===== src/rtl/polling_rx_substate.sv =====
// ---------------------------------------------------------------------------
// polling_rx_substate
//
// Rx-side Polling controller. While mainLTSSM sits in pollingActive (2) or
// pollingConfiguration (3) it counts consecutive qualifying training sets,
// runs the Polling timeout, and requests the next substate through
// finishRx/gotoRx: pollingConfiguration (3), configurationLinkWidthStart (4)
// or detectQuiet (0, on timeout).
//
// Ports
//   clk        in   1  core clock
//   reset      in   1  asynchronous, active-low reset
//   substateRx in   4  current Rx substate from mainLTSSM
//   osValid    in   1  one decoded ordered set presented this cycle
//   osType     in   2  00=other, 01=TS1, 10=TS2, 11=reserved (treated as other)
//   osLinkNum  in   8  link number field of the TS
//   osLaneNum  in   8  lane number field of the TS
//   finishRx   out  1  level; request to leave the current substate
//   gotoRx     out  4  requested next substate, valid while finishRx=1
//   tsCount    out  4  current consecutive-TS count
//   timeoutHit out  1  one-cycle pulse when a Polling timeout fires
//
// Configuration
//   POLLING_RX_PAD_CHECK_EN  when defined, a TS qualifies only if both its
//                            link and lane numbers are PAD (8'hF7); otherwise
//                            it counts as "other OS". When undefined the
//                            link/lane fields are ignored.
// ---------------------------------------------------------------------------
module polling_rx_substate #(
  parameter int TS_COUNT       = 8,
  parameter int TIMEOUT_ACTIVE = 24000,
  parameter int TIMEOUT_CONFIG = 48000,
  parameter int CNT_W          = 16
) (
  input  logic       clk,
  input  logic       reset,
  input  logic [3:0] substateRx,
  input  logic       osValid,
  input  logic [1:0] osType,
  input  logic [7:0] osLinkNum,
  input  logic [7:0] osLaneNum,
  output logic       finishRx,
  output logic [3:0] gotoRx,
  output logic [3:0] tsCount,
  output logic       timeoutHit
);

  // Controller states
  localparam logic [1:0] ST_IDLE   = 2'd0;
  localparam logic [1:0] ST_ACTIVE = 2'd1;
  localparam logic [1:0] ST_CONFIG = 2'd2;
  localparam logic [1:0] ST_DONE   = 2'd3;

  // mainLTSSM substate encodings
  localparam logic [3:0] SUB_DETECT_QUIET = 4'd0;
  localparam logic [3:0] SUB_POLL_ACTIVE  = 4'd2;
  localparam logic [3:0] SUB_POLL_CONFIG  = 4'd3;
  localparam logic [3:0] SUB_CFG_LWSTART  = 4'd4;

  localparam logic [1:0] OS_TS1 = 2'b01;
  localparam logic [1:0] OS_TS2 = 2'b10;
  localparam logic [7:0] PAD    = 8'hF7;

  localparam logic [3:0]       TS_TARGET  = 4'(TS_COUNT);
  localparam logic [CNT_W-1:0] ACT_LAST   = CNT_W'(TIMEOUT_ACTIVE - 1);
  localparam logic [CNT_W-1:0] CFG_LAST   = CNT_W'(TIMEOUT_CONFIG - 1);
  localparam logic [CNT_W-1:0] TIMER_MAX  = '1;

  logic [1:0]       state;
  logic [3:0]       ts_count;
  logic [CNT_W-1:0] timer;
  logic [3:0]       goto_reg;
  logic             finish_reg;
  logic             timeout_reg;
  logic [3:0]       entry_sub;   // substateRx seen when DONE was entered

  logic       pad_ok;
  logic       qual_ts;
  logic [3:0] count_next;
  logic       ts_reached;
  logic       timer_last;
  logic       in_polling;
  logic [3:0] state_sub;         // substate the current counting state tracks

`ifdef POLLING_RX_PAD_CHECK_EN
  assign pad_ok = (osLinkNum == PAD) && (osLaneNum == PAD);
`else
  assign pad_ok = 1'b1;
  logic unused_fields;
  assign unused_fields = ^{osLinkNum, osLaneNum};
`endif

  assign in_polling = (substateRx == SUB_POLL_ACTIVE) || (substateRx == SUB_POLL_CONFIG);
  assign state_sub  = (state == ST_CONFIG) ? SUB_POLL_CONFIG : SUB_POLL_ACTIVE;

  // NOTE: every signal assigned in an always_comb gets a default at the top,
  // so no path leaves it unassigned and no latch is inferred.
  always_comb begin
    qual_ts    = 1'b0;
    count_next = ts_count;
    timer_last = 1'b0;
    if (state == ST_CONFIG) begin
      qual_ts    = (osType == OS_TS2) && pad_ok;
      timer_last = (timer == CFG_LAST);
    end else begin
      qual_ts    = ((osType == OS_TS1) || (osType == OS_TS2)) && pad_ok;
      timer_last = (timer == ACT_LAST);
    end
    // Cycles without an ordered set neither advance nor clear the run.
    if (osValid) begin
      if (!qual_ts)                   count_next = 4'd0;
      else if (ts_count != TS_TARGET) count_next = ts_count + 4'd1;
    end
  end

  assign ts_reached = (count_next == TS_TARGET);

  // NOTE: sequential state uses non-blocking assignments so every register
  // samples pre-edge values regardless of statement order.
  always_ff @(posedge clk or negedge reset) begin
    if (!reset) begin
      state       <= ST_IDLE;
      ts_count    <= 4'd0;
      timer       <= '0;
      goto_reg    <= SUB_DETECT_QUIET;
      finish_reg  <= 1'b0;
      timeout_reg <= 1'b0;
      entry_sub   <= 4'd0;
    end else begin
      timeout_reg <= 1'b0;
      case (state)
        ST_IDLE: begin
          finish_reg <= 1'b0;
          goto_reg   <= SUB_DETECT_QUIET;
          ts_count   <= 4'd0;
          timer      <= '0;
          if (substateRx == SUB_POLL_ACTIVE)      state <= ST_ACTIVE;
          else if (substateRx == SUB_POLL_CONFIG) state <= ST_CONFIG;
        end

        ST_ACTIVE, ST_CONFIG: begin
          if (!in_polling) begin
            // mainLTSSM left Polling on its own: drop out quietly.
            state    <= ST_IDLE;
            ts_count <= 4'd0;
            timer    <= '0;
          end else if (substateRx != state_sub) begin
            // Direct hop between the two Polling substates restarts counting.
            state    <= (substateRx == SUB_POLL_CONFIG) ? ST_CONFIG : ST_ACTIVE;
            ts_count <= 4'd0;
            timer    <= '0;
          end else begin
            ts_count <= count_next;
            if (timer != TIMER_MAX) timer <= timer + 1'b1;
            // Success is checked first so it wins over a simultaneous timeout.
            if (ts_reached) begin
              state      <= ST_DONE;
              finish_reg <= 1'b1;
              goto_reg   <= (state == ST_CONFIG) ? SUB_CFG_LWSTART : SUB_POLL_CONFIG;
              entry_sub  <= substateRx;
            end else if (timer_last) begin
              state       <= ST_DONE;
              finish_reg  <= 1'b1;
              goto_reg    <= SUB_DETECT_QUIET;
              timeout_reg <= 1'b1;
              entry_sub   <= substateRx;
            end
          end
        end

        default: begin // ST_DONE
          if (substateRx != entry_sub) begin
            state      <= ST_IDLE;
            finish_reg <= 1'b0;
            goto_reg   <= SUB_DETECT_QUIET;
            ts_count   <= 4'd0;
            timer      <= '0;
          end
        end
      endcase
    end
  end

  assign finishRx   = finish_reg;
  assign gotoRx     = goto_reg;
  assign tsCount    = ts_count;
  assign timeoutHit = timeout_reg;

endmodule

===== config.mk =====
export PLATFORM = asap7
export DESIGN_NAME = polling_rx_substate
export DESIGN_NICKNAME = d
export VERILOG_FILES = /design/src/rtl/polling_rx_substate.sv
export SDC_FILE = /design/constraint.sdc
export NUM_CORES = 1
export LEC_CHECK = 0
export BUFFER_PORTS_ARGS = -buffer_cell BUFx2_ASAP7_75t_R
export CORE_MARGIN = 0.5
export CORE_UTILIZATION = 45
export CORNER = BC
export DETAILED_ROUTE_END_ITERATION = 16
export GPL_TIMING_DRIVEN = 1
export PLACE_DENSITY = 0.72
export SYNTH_ARGS = -nofsm -noshare
export SYNTH_HDL_FRONTEND = slang
export SYNTH_SLANG_ARGS = --single-unit

===== constraint.sdc =====
# times in ps, capacitances in fF
create_clock -name clk -period 590 [get_ports clk]
set_clock_uncertainty 20 [all_clocks]
set_input_delay 88.5 -clock clk [delete_from_list [all_inputs] [get_ports clk]]
set_output_delay 88.5 -clock clk [all_outputs]
set_load 1 [all_outputs]

===== asap7_excerpts/config.mk =====
# Excerpt of asap7/config.mk
# A value set with ?= is a default, which the design's own settings replace.
export DONT_USE_CELLS          = *x1p*_ASAP7* *xp*_ASAP7*
export DONT_USE_CELLS          += SDF* ICG*
export IO_PLACER_H             ?= M4
export IO_PLACER_V             ?= M5
export PLACE_DENSITY ?= 0.60
export MIN_ROUTING_LAYER       ?= M2
export MIN_CLK_ROUTING_LAYER   ?= M4
export MAX_ROUTING_LAYER       ?= M7

===== asap7_excerpts/tech.lef =====
# Excerpt of asap7/lef/asap7_tech_1x_201209.lef
LAYER M1
  TYPE ROUTING ;
  DIRECTION VERTICAL ;
  PITCH 0.036 ;
  WIDTH 0.018 ;
END M1
LAYER M2
  TYPE ROUTING ;
  DIRECTION HORIZONTAL ;
  WIDTH 0.018 ;
  PITCH 0.045 0.036 ;
END M2
LAYER M3
  TYPE ROUTING ;
  DIRECTION VERTICAL ;
  PITCH 0.036 ;
  WIDTH 0.018 ;
END M3
LAYER M4
  TYPE ROUTING ;
  DIRECTION HORIZONTAL ;
  PITCH 0.048 ;
  WIDTH 0.024 ;
END M4
LAYER M5
  TYPE ROUTING ;
  DIRECTION VERTICAL ;
  PITCH 0.048 ;
  WIDTH 0.024 ;
END M5
LAYER M6
  TYPE ROUTING ;
  DIRECTION HORIZONTAL ;
  PITCH 0.064 ;
  WIDTH 0.032 ;
END M6
LAYER M7
  TYPE ROUTING ;
  DIRECTION VERTICAL ;
  PITCH 0.064 ;
  WIDTH 0.032 ;
  TYPE ROUTING ;
  DIRECTION VERTICAL ;
END M7
# Excerpt of asap7/lef/asap7sc7p5t_28_R_1x_220121a.lef
SITE asap7sc7p5t
  CLASS CORE ;
  SIZE 0.054 BY 0.270 ;
END asap7sc7p5t

===== asap7_excerpts/setRC.tcl =====
# Excerpt of asap7/setRC.tcl
# kohm/um and fF/um, for estimates until the routed wires are extracted.
set_layer_rc -layer M2 -resistance 4.62311E-02 -capacitance 1.84542E-01
set_layer_rc -layer M3 -resistance 3.63251E-02 -capacitance 1.53955E-01
set_layer_rc -layer M4 -resistance 2.03083E-02 -capacitance 1.89434E-01
set_layer_rc -layer M5 -resistance 1.93005E-02 -capacitance 1.71593E-01
set_layer_rc -layer M6 -resistance 1.18619E-02 -capacitance 1.76146E-01
set_layer_rc -layer M7 -resistance 1.25311E-02 -capacitance 1.47030E-01
set_wire_rc -signal -resistance 3.23151E-02 -capacitance 1.73323E-01
set_wire_rc -clock -resistance 5.13971E-02 -capacitance 1.44549E-01

===== asap7_excerpts/cells.lib =====
/* Excerpt of the cell library that the flow read, with its values unchanged. Cells: for some kinds
   of gate, the type with the most instances after synthesis of the first run. It also covers part
   of the worst setup path after layout of the first run. Delay tables are given for some arcs of
   that path, cut to the rows and columns near its slews and loads. Further tables are examples,
   with their first few index points only. Units and nominal conditions, the same in each file, are
   given once. Other cells, attributes and tables are omitted. */
/* asap7/lib/NLDM/asap7sc7p5t_AO_RVT_FF_nldm_211120.lib.gz */
library (asap7sc7p5t_AO_RVT_FF_nldm_211120) {
  delay_model : table_lookup;
  capacitive_load_unit (1,ff);
  leakage_power_unit : "1pW";
  time_unit : "1ps";
  voltage_unit : "1V";
  input_threshold_pct_fall : 50;
  input_threshold_pct_rise : 50;
  nom_temperature : 0;
  nom_voltage : 0.77;
  output_threshold_pct_fall : 50;
  output_threshold_pct_rise : 50;
  slew_lower_threshold_pct_fall : 10;
  slew_lower_threshold_pct_rise : 10;
  slew_upper_threshold_pct_fall : 90;
  slew_upper_threshold_pct_rise : 90;
  operating_conditions (PVT_0P77V_0C) {
    process : 1;
    temperature : 0;
    voltage : 0.77;
  }
  lu_table_template (delay_template_7x7_x1) {
    variable_1 : input_net_transition;
    variable_2 : total_output_net_capacitance;
  }
  cell (AO21x1_ASAP7_75t_R) {
    area : 0.08748;
    leakage_power () {
      value : 82.0151;
    }
    pin (Y) {
      direction : output;
      function : "(A1 * A2) + (B)";
    }
    pin (A1) {
      direction : input;
      capacitance : 0.620008;
    }
    pin (A2) {
      direction : input;
      capacitance : 0.634173;
    }
    pin (B) {
      direction : input;
      capacitance : 0.634463;
    }
  }
  cell (AOI21x1_ASAP7_75t_R) {
    area : 0.11664;
    pin (Y) {
      direction : output;
      function : "(!A1 * !B) + (!A2 * !B)";
      timing () {
        related_pin : "A1";
        timing_sense : negative_unate;
        timing_type : combinational;
        cell_rise (delay_template_7x7_x1) {
          index_1 ("10, 20, 40");
          index_2 ("11.52, 23.04");
          values ( \
            "36.0135, 65.1987", \
            "38.3999, 67.5834", \
            "42.9824, 72.2318" \
          );
        }
      }
    }
    pin (A1) {
      direction : input;
      capacitance : 1.23979;
    }
    pin (A2) {
      direction : input;
      capacitance : 1.08977;
    }
    pin (B) {
      direction : input;
      capacitance : 1.24162;
    }
  }
}
/* asap7/lib/NLDM/asap7sc7p5t_INVBUF_RVT_FF_nldm_220122.lib.gz */
library (asap7sc7p5t_INVBUF_RVT_FF_nldm_211120) {
  lu_table_template (delay_template_7x7_x1) {
    variable_1 : input_net_transition;
    variable_2 : total_output_net_capacitance;
  }
  cell (INVx1_ASAP7_75t_R) {
    area : 0.04374;
    leakage_power () {
      value : 32.6162;
    }
    pin (Y) {
      direction : output;
      function : "!A";
      timing () {
        related_pin : "A";
        timing_sense : negative_unate;
        timing_type : combinational;
        cell_fall (delay_template_7x7_x1) {
          index_1 ("10, 20");
          index_2 ("1.44, 2.88, 5.76");
          values ( \
            "7.93671, 11.3697, 17.9746", \
            "10.1602, 14.3589, 21.2492" \
          );
        }
      }
    }
    pin (A) {
      direction : input;
      capacitance : 0.683716;
    }
  }
}
/* asap7/lib/NLDM/asap7sc7p5t_SIMPLE_RVT_FF_nldm_211120.lib.gz */
library (asap7sc7p5t_SIMPLE_RVT_FF_nldm_250407) {
  lu_table_template (delay_template_7x7) {
    variable_1 : input_net_transition;
    variable_2 : total_output_net_capacitance;
  }
  cell (NAND2x1_ASAP7_75t_R) {
    area : 0.08748;
    pin (Y) {
      direction : output;
      function : "(!A) + (!B)";
      timing () {
        related_pin : "B";
        timing_sense : negative_unate;
        timing_type : combinational;
        cell_rise (delay_template_7x7) {
          index_1 ("5, 10, 20");
          index_2 ("0.72, 1.44");
          values ( \
            "6.22961, 8.31209", \
            "7.80387, 9.91639", \
            "10.0462, 12.84" \
          );
        }
      }
    }
    pin (A) {
      direction : input;
      capacitance : 1.07898;
    }
    pin (B) {
      direction : input;
      capacitance : 1.08055;
    }
  }
  cell (NOR2x1_ASAP7_75t_R) {
    area : 0.08748;
    cell_leakage_power : 45.8729;
    leakage_power () {
      value : 45.8729;
    }
    pin (Y) {
      direction : output;
      function : "(!A * !B)";
    }
    pin (A) {
      direction : input;
      capacitance : 1.08944;
    }
    pin (B) {
      direction : input;
      capacitance : 1.10419;
    }
  }
  cell (OR3x1_ASAP7_75t_R) {
    area : 0.08748;
    pin (Y) {
      direction : output;
      function : "(A) + (B) + (C)";
      timing () {
        related_pin : "C";
        timing_sense : positive_unate;
        timing_type : combinational;
        cell_fall (delay_template_7x7) {
          index_1 ("10, 20");
          index_2 ("1.44, 2.88, 5.76, 11.52");
          values ( \
            "23.1986, 27.4568, 34.8433, 48.5186", \
            "24.8895, 29.1497, 36.5426, 50.231" \
          );
        }
      }
    }
    pin (A) {
      direction : input;
      capacitance : 0.653695;
    }
    pin (B) {
      direction : input;
      capacitance : 0.613187;
    }
    pin (C) {
      direction : input;
      capacitance : 0.646268;
    }
  }
}
/* asap7/lib/NLDM/asap7sc7p5t_SEQ_RVT_FF_nldm_220123.lib */
library (asap7sc7p5t_SEQ_RVT_FF_nldm_220123) {
  power_lut_template (passive_power_template_7x1) {
    variable_1 : input_transition_time;
  }
  cell (DFFASRHQNx1_ASAP7_75t_R) {
    area : 0.37908;
    leakage_power () {
      value : 190.671;
    }
    pin (QN) {
      direction : output;
      function : "IQN";
    }
    pin (CLK) {
      direction : input;
      capacitance : 0.503152;
      internal_power () {
        when : "(!D * !RESETN * !SETN * !QN)";
        rise_power (passive_power_template_7x1) {
          index_1 ("5, 10");
          values ( \
            "0.3345, 0.32966" \
          );
        }
      }
    }
    pin (D) {
      direction : input;
      capacitance : 0.623429;
    }
    pin (RESETN) {
      direction : input;
      capacitance : 0.802909;
    }
    pin (SETN) {
      direction : input;
      capacitance : 1.16446;
    }
    ff (IQN,IQNN) {
      clear : "!SETN";
      clocked_on : "CLK";
      next_state : "!D";
      preset : "!RESETN";
    }
  }
}

Word level (Yosys, flattened, before mapping):

Cells that the tools add are included.

* register bits: 32
* input port bits: 25
* output and inout port bits: 10
* logic and storage cells: 82

* add/subtract/negate cells: 2
* eq/ne operators: 19
* mux-type cells: 43
* bitwise gates (word level): 1
* reduce and logical (&&, ||, !) cells: 10

Operators with widths (number)
* 16-bit two-way mux: 4
* 4-bit two-way mux: 12
* 16-bit one-hot mux with 2 select lines: 1
* 16-bit by 1-bit adder with 16-bit output, second input constant: 1
* 16-bit by 15-bit == test with 1-bit output, second input constant: 1
* 16-bit == test, second input constant: 1
* 2-bit two-way mux: 8
* 16-bit != test, second input constant: 1
* 4-bit one-hot mux with 2 select lines: 2
* 1-bit two-way mux: 13
* 4-bit by 2-bit == test with 1-bit output, second input constant: 2
* 4-bit != test, second input constant: 2
* 4-bit AND reduction: 2
* 3-bit != test, second input constant: 2
* 5-bit != test, second input constant: 1
* 4-bit by 1-bit adder with 4-bit output, second input constant: 1
* 2-bit by 1-bit == test with 1-bit output, second input constant: 2
* 2-bit == test, second input constant: 2
* 4-bit == test, second input constant: 1
* 2-bit != test, second input constant: 2
* 4-bit by 2-bit != test with 1-bit output: 1
* 4-bit != test: 1
* 2-bit one-hot mux with 2 select lines: 1
* 3-bit two-way mux: 1
* 9 further kinds: 10

Logic depth before layout (Yosys ltp):

Gate-level depths: netlist of the first run.

* depth in word-level cells: 10
* mapped depth: 9
* depth with buffers taken out: 6

Least setup slack after synthesis of the first run:

No wires, ideal clock.

* path kind: reg-to-reg
* from: register timer[2]
* to: register timer[14]
* library setup time: 14.9 ps
* arrival time: 233.6 ps
* required time: 555.1 ps
* setup slack: 321.5 ps
* cell stages (with the launch flop): 8
* buffers on the path: 1
* clock period less this slack: 268.5 ps
* cell sequence: DFFASRHQNx1 -> OR5x1 -> OR3x2 -> OR5x1 -> OAI21x1 -> BUFx6f -> AO21x1 -> AO32x1

* longest elaborated chain between the ends: 5
* elaborated cells on any way between the ends: 8
* those cells by class: add/sub: 1; eq/ne: 2; mux: 4; reduce/logical: 1

Ends and longest elaborated chain
* start: declaration: line 71 `logic [CNT_W-1:0] timer;`
* start signal: assignment: line 154 `if (timer != TIMER_MAX) timer <= timer + 1'b1;`
* 16-bit by 1-bit adder with 16-bit output: line 154
* 16-bit two-way mux: line 154
* 16-bit two-way mux: line 147 `end else if (substateRx != state_sub) begin`
* 16-bit two-way mux: line 142 `if (!in_polling) begin`
* 16-bit one-hot mux with 2 select lines: line 131 `case (state)`

Several ways; a longest one is shown, not always the timed one. The select of a mux whose other input is x is not followed.
A chain may end at the register's enable or synchronous reset.

Worst setup path in the final report of the first run:

* from: input substateRx[0]
* to: register timer[8]

* longest elaborated chain between the ends: 4
* elaborated cells on any way between the ends: 11
* those cells by class: eq/ne: 5; mux: 3; reduce/logical: 3

Ends and longest elaborated chain
* start: declaration: line 37 `input logic [3:0] substateRx,`
* 4-bit by 2-bit != test with 1-bit output or 4-bit by 2-bit == test with 1-bit output (tied branches): line 147, 93
* 16-bit two-way mux or 1-bit logical OR (tied branches): line 147, 93
* 16-bit two-way mux or 4-bit != test (tied branches)
* 16-bit one-hot mux with 2 select lines or 2-bit AND reduction (tied branches)

Several ways; a longest one is shown, not always the timed one.

The excerpt's cells in the synthesized netlist of the first run:

Cells by type
* DFFASRHQNx1: number 30, area of all instances 11.372 sq um
* AO21x1: number 24, area of all instances 2.100 sq um
* INVx1: number 24, area of all instances 1.050 sq um
* NOR2x1: number 16, area of all instances 1.400 sq um
* OR3x1: number 14, area of all instances 1.225 sq um
* AOI21x1: number 5, area of all instances 0.583 sq um
* NAND2x1: number 5, area of all instances 0.437 sq um
* types not in the excerpt (22): number 85, area of all instances 9.302 sq um
* total: number 203, area of all instances 27.469 sq um

Slew, load and delay along the final worst setup path of the first run:

With extracted wires. A load is pins plus wire; the timer also models wire resistance, so a delay can differ from the table's value at that load.

* path kind: input-to-reg
* arrival at the input port: 88.5 ps

Arcs
* BUFx2: timing arc A -> Y, edges rise -> rise, wire delay to the input 0.0 ps, input slew 0.1 ps, output load 4.77 fF, cell delay 16.1 ps
* INVx1: timing arc A -> Y, edges rise -> fall, wire delay to the input 0.4 ps, input slew 17.9 ps, output load 3.00 fF, cell delay 13.8 ps
* OR3x1: timing arc C -> Y, edges fall -> fall, wire delay to the input 0.2 ps, input slew 18.9 ps, output load 3.32 fF, cell delay 30.0 ps
* AOI21x1: timing arc A1 -> Y, edges fall -> rise, wire delay to the input 0.2 ps, input slew 22.5 ps, output load 21.44 fF, cell delay 60.7 ps
* NAND2x1: timing arc A -> Y, edges rise -> fall, wire delay to the input 7.8 ps, input slew 138.3 ps, output load 10.80 fF, cell delay 45.0 ps
* OR4x1: timing arc C -> Y, edges fall -> fall, wire delay to the input 1.9 ps, input slew 72.8 ps, output load 1.18 fF, cell delay 36.4 ps
* NAND2x1: timing arc B -> Y, edges fall -> rise, wire delay to the input 0.1 ps, input slew 13.4 ps, output load 0.70 fF, cell delay 8.5 ps

* arrival time: 309.7 ps
* required time: 591.8 ps
* setup slack: 282.1 ps

==> results of run 1 <==
cells by family (layout without fill, tap and decap cells):
group	after synthesis	count (layout)	share of synthesized area, %
AO/OA/AOI/OAI	72	72	28.7
AND/OR/NAND/NOR	62	62	20.5
flip-flops	30	30	41.4
other	2	31	0.318
buffers and inverters	32	49	6.21
XOR/XNOR	5	5	2.92
power groups by stage:
stage	Combinational [uW]	Clock (uW)	Sequential, uW
floorplan	8.10	0	48.9
global placement	11.3	0	49.2
detailed placement	11.4	0	49.2
CTS	11.4	43.6	47.7
global route	12.2	45.3	47.7
finish	11.4	42.9	47.7
worst register-to-register path, stage delays in order (launching register included):
cell,delay (ps)
DFFASRHQNx1,60
INVx1,20
OR3x1,31
AOI21x1,61
NAND2x1,53
OR4x1,38
NAND2x1,9
how the worst max path moves through the flow:
| stage | depth (start not counted) | start | to |
|---|---|---|---|
| after floorplan | 7 | timer[2] | timer[14] |
| after global placement | 7 | substateRx[0] | timer[8] |
| after detailed placement | 7 | substateRx[0] | timer[8] |
| after CTS | 7 | substateRx[0] | timer[8] |
| after global routing | 6 | state[0] | timer[8] |
| final | 7 | substateRx[0] | timer[8] |
layer usage:
layer / vias to the layer above / global-route usage [%]
M1: 775 / -
M7: - / 0
M6: 0 / 0
M4: 19 / 2.40
M2: 1103 / 18.3
M3: 81 / 15.3
M5: 0 / 2.56
Yosys cell counts (all sizes together):
cell type / n
XOR2: 1
AND4: 3
AOI22: 1
INV: 24
TIEHI: 1
DFFASRHQN: 30
AO32: 7
OR2: 6
OAI21: 15
AO22: 1
AOI21: 5
XNOR2: 4
OA21: 9
AND2: 7
AND5: 1
AO221: 3
NOR2: 16
AND3: 3
OR4: 4
OR3: 15
BUF: 8
AOI211: 3
AO21: 24
NAND2: 5
OR5: 2
TIELO: 1
OA211: 4
flip-flops by register name, indices dropped and copies added, names as in the netlist:
register,count
timer,16
entry_sub,4
tsCount,4
gotoRx,2
state,2
finishRx,1
timeoutHit,1
stage by stage:
stage | utilization (%) | worst slack, ps
2_1_floorplan | - | 321
3_3_place_gp | 53.0 | 251
3_5_place_dp | 53.0 | 251
4_1_cts | 54.0 | 289
5_1_grt | 54.0 | 278
6_report | 54.0 | 282
cell type report:
class	count	area (sq um)	share of cell area, %
multi-input cells	139	14.3	45.4
flip-flops and latches	30	11.4	36.1
well taps	56	1.63	5.18
tie cells	31	1.36	4.30
repair buffers	17	1.24	3.93
inverters	24	1.05	3.33
clock buffers	7	0.510	1.62
clock inverters	1	0.0729	0.231
==> flow_metrics.tcl, run 1 <==
set metrics [dict create \
    crit_type "in2reg" \
    dr_wl_m4_microns 33 \
    io_buffers 17 \
    finalWirelength_microns 454 \
    max_freq_ghz 3.25 \
    p_int_uw 67.4 \
    rr_worst_depth 6 \
    final.min_clock_period_ps 308 \
    grt-ovfl-total 0 \
    netlist_area_sq_um 27.5 \
    slew_headroom_pct 56.7 \
    pin_count 35 \
    reg2reg_slack_ps 285 \
    r2r_end "timer[8]" \
    cts_max_level 2 \
    switchingPower_uw 34.5 \
    slew_violations 0 \
    setup_viol 0 \
    swShare_pct 33.9 \
    clock_path_buffers 2 \
    antenna-diode-count 0 \
    crit_fanout 25 \
    final_area_sq_um 31.5 \
    grt_pass1_wl_microns 774 \
    ant_nets 0 \
    maxCapViolCount 0 \
    final_cells 305 \
    drt_first_pass_iters 3 \
    yosys.area.top_type "DFFASRHQNx1" \
    finalHoldViolCount 0 \
    start_util_pct 47.1 \
    hp-class "reg2reg" \
    p_clk_share_pct 42.0 \
    finalSetupTns_ps 0 \
    worst_ep_required_time_ps 592 \
    drcViolationCount 0 \
    min_from "entry_sub[1]" \
    avgViaCountPerCell 6.49 \
    cts_resized 0 \
    drive_gt1_share_pct 22.9 \
    seqPwrFrac_pct 46.8 \
    start_kind "input pin" \
    postCtsSetupRepairBufs 0 \
    gp_congestion 0.515 \
    leakagePower_uw 0.0153 \
    grt_pass1_vias 1809 \
    crit_chain "BUFx2, INVx1, OR3x1, AOI21x1, NAND2x1, OR4x1, NAND2x1" \
    dp_hpwl_microns 336 \
    slowest_delay_ps 61 \
    clk_transition_reported_paths_ps 20 \
    clkLatencyLatePin_ps 37 \
    cp_top_family "simple AND/OR/NAND/NOR gates" \
    dieArea_sq_um 77.7 \
    cts.sinks 30 \
    placed_cell_area_sq_um 31.0 \
    finalPower_uw 102 \
    tightestPinTransition_ps 139 \
    coreArea_sq_um 58.4 \
    pwr_density_cell_mw_per_mm2 3230 \
    avgSynthCellArea_sq_um 0.135 \
    cts_root_buffer "BUFx2" \
    synth_top_cell_area_share_pct 41.4 \
    path_buf_inv 2 \
    die_w_microns 8.81 \
    combPwrFrac_pct 11.2 \
    rsz0062_at_grt "no" \
    cts_tree "done" \
    period_share_pct 52.2 \
    status "complete, no violations" \
    post-place-cells 297 \
    ys_warn_count 1 \
    highest_layer "M5" \
    synth_cell_types 29 \
    min_to "entry_sub[1]" \
    synthCells 203 \
    m3_length_microns 226 \
    ctsHoldBuffers 0 \
    cpMostUsedCell "NAND2x1" \
    endpoint_kind "register" \
    die_h_microns 8.81 \
    grt_usage_pct 7.88 \
    layout_common_cells "DFFASRHQNx1, TIEHIx1, INVx1, AO21x1, BUFx2" \
    worstPathArrival_ps 310 \
    nNetsFinal 273 \
    core.rowCount 28 \
    syn2layout_area_growth_pct 14.8 \
    min_path_cells 1 \
    cts_buffers 5 \
    grt_max_degree 31 \
    seq_area_frac_synth_pct 41.4 \
    ir_drop_uv 784 \
    m2_length_microns 180 \
    timing.hold.ws_ps 18.9 \
    drt-initial-drc-count 16 \
    via_count 1978 \
    worst_path_max_delay_cell "AOI21x1" \
    fill_cells 327 \
    routedWlPerCell_microns 1.49 \
    r2r-start "state[0]" \
    synthTopCellsByArea "DFFASRHQNx1, AO21x1, OAI21x1" \
    ys_seq_elements 30 \
]
Note: power is estimated with default switching activity, not from simulation.
==> run 2: changes to the inputs <==
Settings changed: ABC_AREA from default to 1, PLACE_DENSITY 0.72 to 0.74.
Clock period 590 ps to 250 ps, I/O delays scaled along.
==> flow_metrics.tcl, run 2 <==
set metrics [dict create \
    status "complete, no violations" \
    leakagePower_uw 0.0217 \
    syn2layout_area_growth_pct 17.8 \
    grt_usage_pct 7.60 \
    ant_nets 0 \
    synth_cell_types 33 \
    dp_hpwl_microns 438 \
    via_count 2294 \
    cpMostUsedCell "NOR2x2" \
    gp_congestion 0.560 \
    clock_path_buffers 2 \
    tightestPinTransition_ps 99.6 \
    seq_area_frac_synth_pct 33.1 \
    cts_resized 0 \
    grt_max_degree 31 \
    final_common_cell "OAI21x1" \
    die_w_microns 9.74 \
    synthTopCellsByArea "DFFASRHQNx1, OAI21x1, NAND2x1" \
    fill_cells 433 \
    grt_pass1_vias 2250 \
    nNetsFinal 348 \
    finalWirelength_microns 544 \
    cts_tree "done" \
    cts_max_level 2 \
    setup_viol 0 \
    pin_count 35 \
    yosys.area.top_type "DFFASRHQNx1" \
    slowest_delay_ps 58 \
    period_share_pct 96.2 \
    crit_type "reg2reg" \
    final.min_clock_period_ps 240 \
    finalPower_uw 392 \
    placed_cell_area_sq_um 39.4 \
    synthCells 261 \
    routedWlPerCell_microns 1.40 \
    grt_pass1_wl_microns 950 \
    clk_transition_reported_paths_ps 22 \
    synth_top_cell_area_share_pct 33.1 \
    cts_root_buffer "BUFx2" \
    cts.sinks 30 \
    ys.flop_type "DFFASRHQNx1" \
    avgSynthCellArea_sq_um 0.132 \
    die_h_microns 9.74 \
    avgViaCountPerCell 5.91 \
    r2r-start "state[0]" \
    cts_buffers 5 \
    worst_path_max_delay_cell "DFFASRHQNx1" \
    drt-initial-drc-count 41 \
    slew_headroom_pct 68.9 \
    hp-class "in2async" \
    start_kind "register" \
    ys_warn_count 1 \
    crit_fanout 12 \
    rsz0062_at_grt "no" \
    netlist_area_sq_um 34.4 \
    antenna-diode-count 0 \
    pwr_density_cell_mw_per_mm2 9700 \
    endpoint_kind "register" \
    finalHoldViolCount 0 \
    coreArea_sq_um 75.1 \
    maxCapViolCount 0 \
    clkLatencyLatePin_ps 37 \
    finish.utilization_pct 53.9 \
    largest_register_ffs 16 \
    crit_chain "INVx3, NOR2x2, NOR2x2, INVx2, AND2x4, NAND2x2, NOR3x2, NOR2x2, OAI21x1" \
    drt_first_pass_iters 2 \
    layout_common_cells "OAI21x1, NAND2x1, INVx1" \
    core.rowCount 32 \
    worstPathArrival_ps 244 \
    synth_async_sr_flop_share_pct 100 \
    start_util_pct 45.7 \
    slew_violations 0 \
    io_buffers 17 \
    finalSetupTns_ps 0 \
    register_area_sq_um 11.4 \
    grt-ovfl-total 0 \
    drive_gt1_share_pct 27.5 \
    ys_seq_elements 30 \
    yosysMostFrequentCell "OAI21x1" \
    multiInputGateArea_sq_um 19.9 \
    regMostFlops "timer" \
    synth_common_cells "OAI21x1, NAND2x1, INVx1, DFFASRHQNx1, NOR2x1" \
    max_freq_ghz 4.16 \
    dieArea_sq_um 94.8 \
    final_area_sq_um 40.5 \
    crit_start "state[0]" \
    drcViolationCount 0 \
    ir_drop_uv 2780 \
    worst_ep_required_time_ps 254 \
]
==> run 2: changes by cell type in the layout (fill, tap and decap cells not counted), sizes merged, moves of 14 or more <==
cell,previous run,this run
BUF,24,47
INV,25,40
OAI21,15,44
OR3,15,1
NAND2,5,41
AO21,24,3
==> run 2: worst paths after layout <==
path	to	slack [ps]	cells past startpoint
min in group clk	entry_sub[0]	5	3
worst max register to register	timer[3]	10	9
worst max-delay path	timer[3]	10	9
worst min-delay path	timer[12]	4	2
max in group asynchronous	entry_sub[3]	183	2
worst min register to register	finishRx	19	1
==> run 2: metrics by stage <==
stage	hold slack [ps]	setup WS (ps)	instances
after floorplan	0.597	14.0	290
after global placement	18.4	12.6	377
after detailed placement	18.6	9.72	377
after CTS	3.51	6.36	386
after global routing	4.06	1.62	388
final	3.92	9.52	388
==> run 2: where the power goes <==
group,total (uW),internal (uW),switching [uW]
clock network,139,76.6,62.8
registers,120,113,7.04
logic,133,48.9,84.5
==> run 2: final cells by class <==
cell class | count | share of cell area [%]
Clock buffer | 8 | 2.09
Tap cell | 64 | 4.61
Sequential cell | 30 | 28.1
Inverter | 40 | 4.72
Tie cell | 31 | 3.35
Timing Repair Buffer | 39 | 7.93
Multi-Input combinational cell | 176 | 49.2
==> run 2: per-layer routing <==
layer / up-vias / wire [microns] / GRT usage, % / part of all wire [%]
M2: 1265 / 211 / 16.7 / 39
M5: 0 / 12 / 2.37 / 2.2
M4: 18 / 35 / 1.65 / 6.4
M1: 926 / - / - / -
M6: 0 / 0 / 0 / 0
M7: - / 0 / 0 / 0
M3: 85 / 285 / 16.0 / 52
==> run 2: repair_timing <==
action | CTS | global route
setup buffers | 0 | 2
hold buffers | 1 | 0
endpoints found under the setup margin | 0 | 12
endpoints found under the hold margin | 30 | 0
==> run 2: cell families after synthesis <==
family                    count (synthesis)  share of synthesized area (%)
xor gates and xnor gates                 11                           5.13
other                                     2                          0.255
DFF                                      30                           33.1
and+or+nand+nor                          98                           30.4
AOI/OAI and AO/OA                        67                           22.4
buffers and inverters                    53                           8.70
==> run 2: critical path: cells and delay by family, from the launching register on <==
kind / cells / cell delay [ps]
and+or+nand+nor: 6 / 106
buffers and inverters: 2 / 21
DFF: 1 / 58
AOI/OAI and AO/OA: 1 / 15
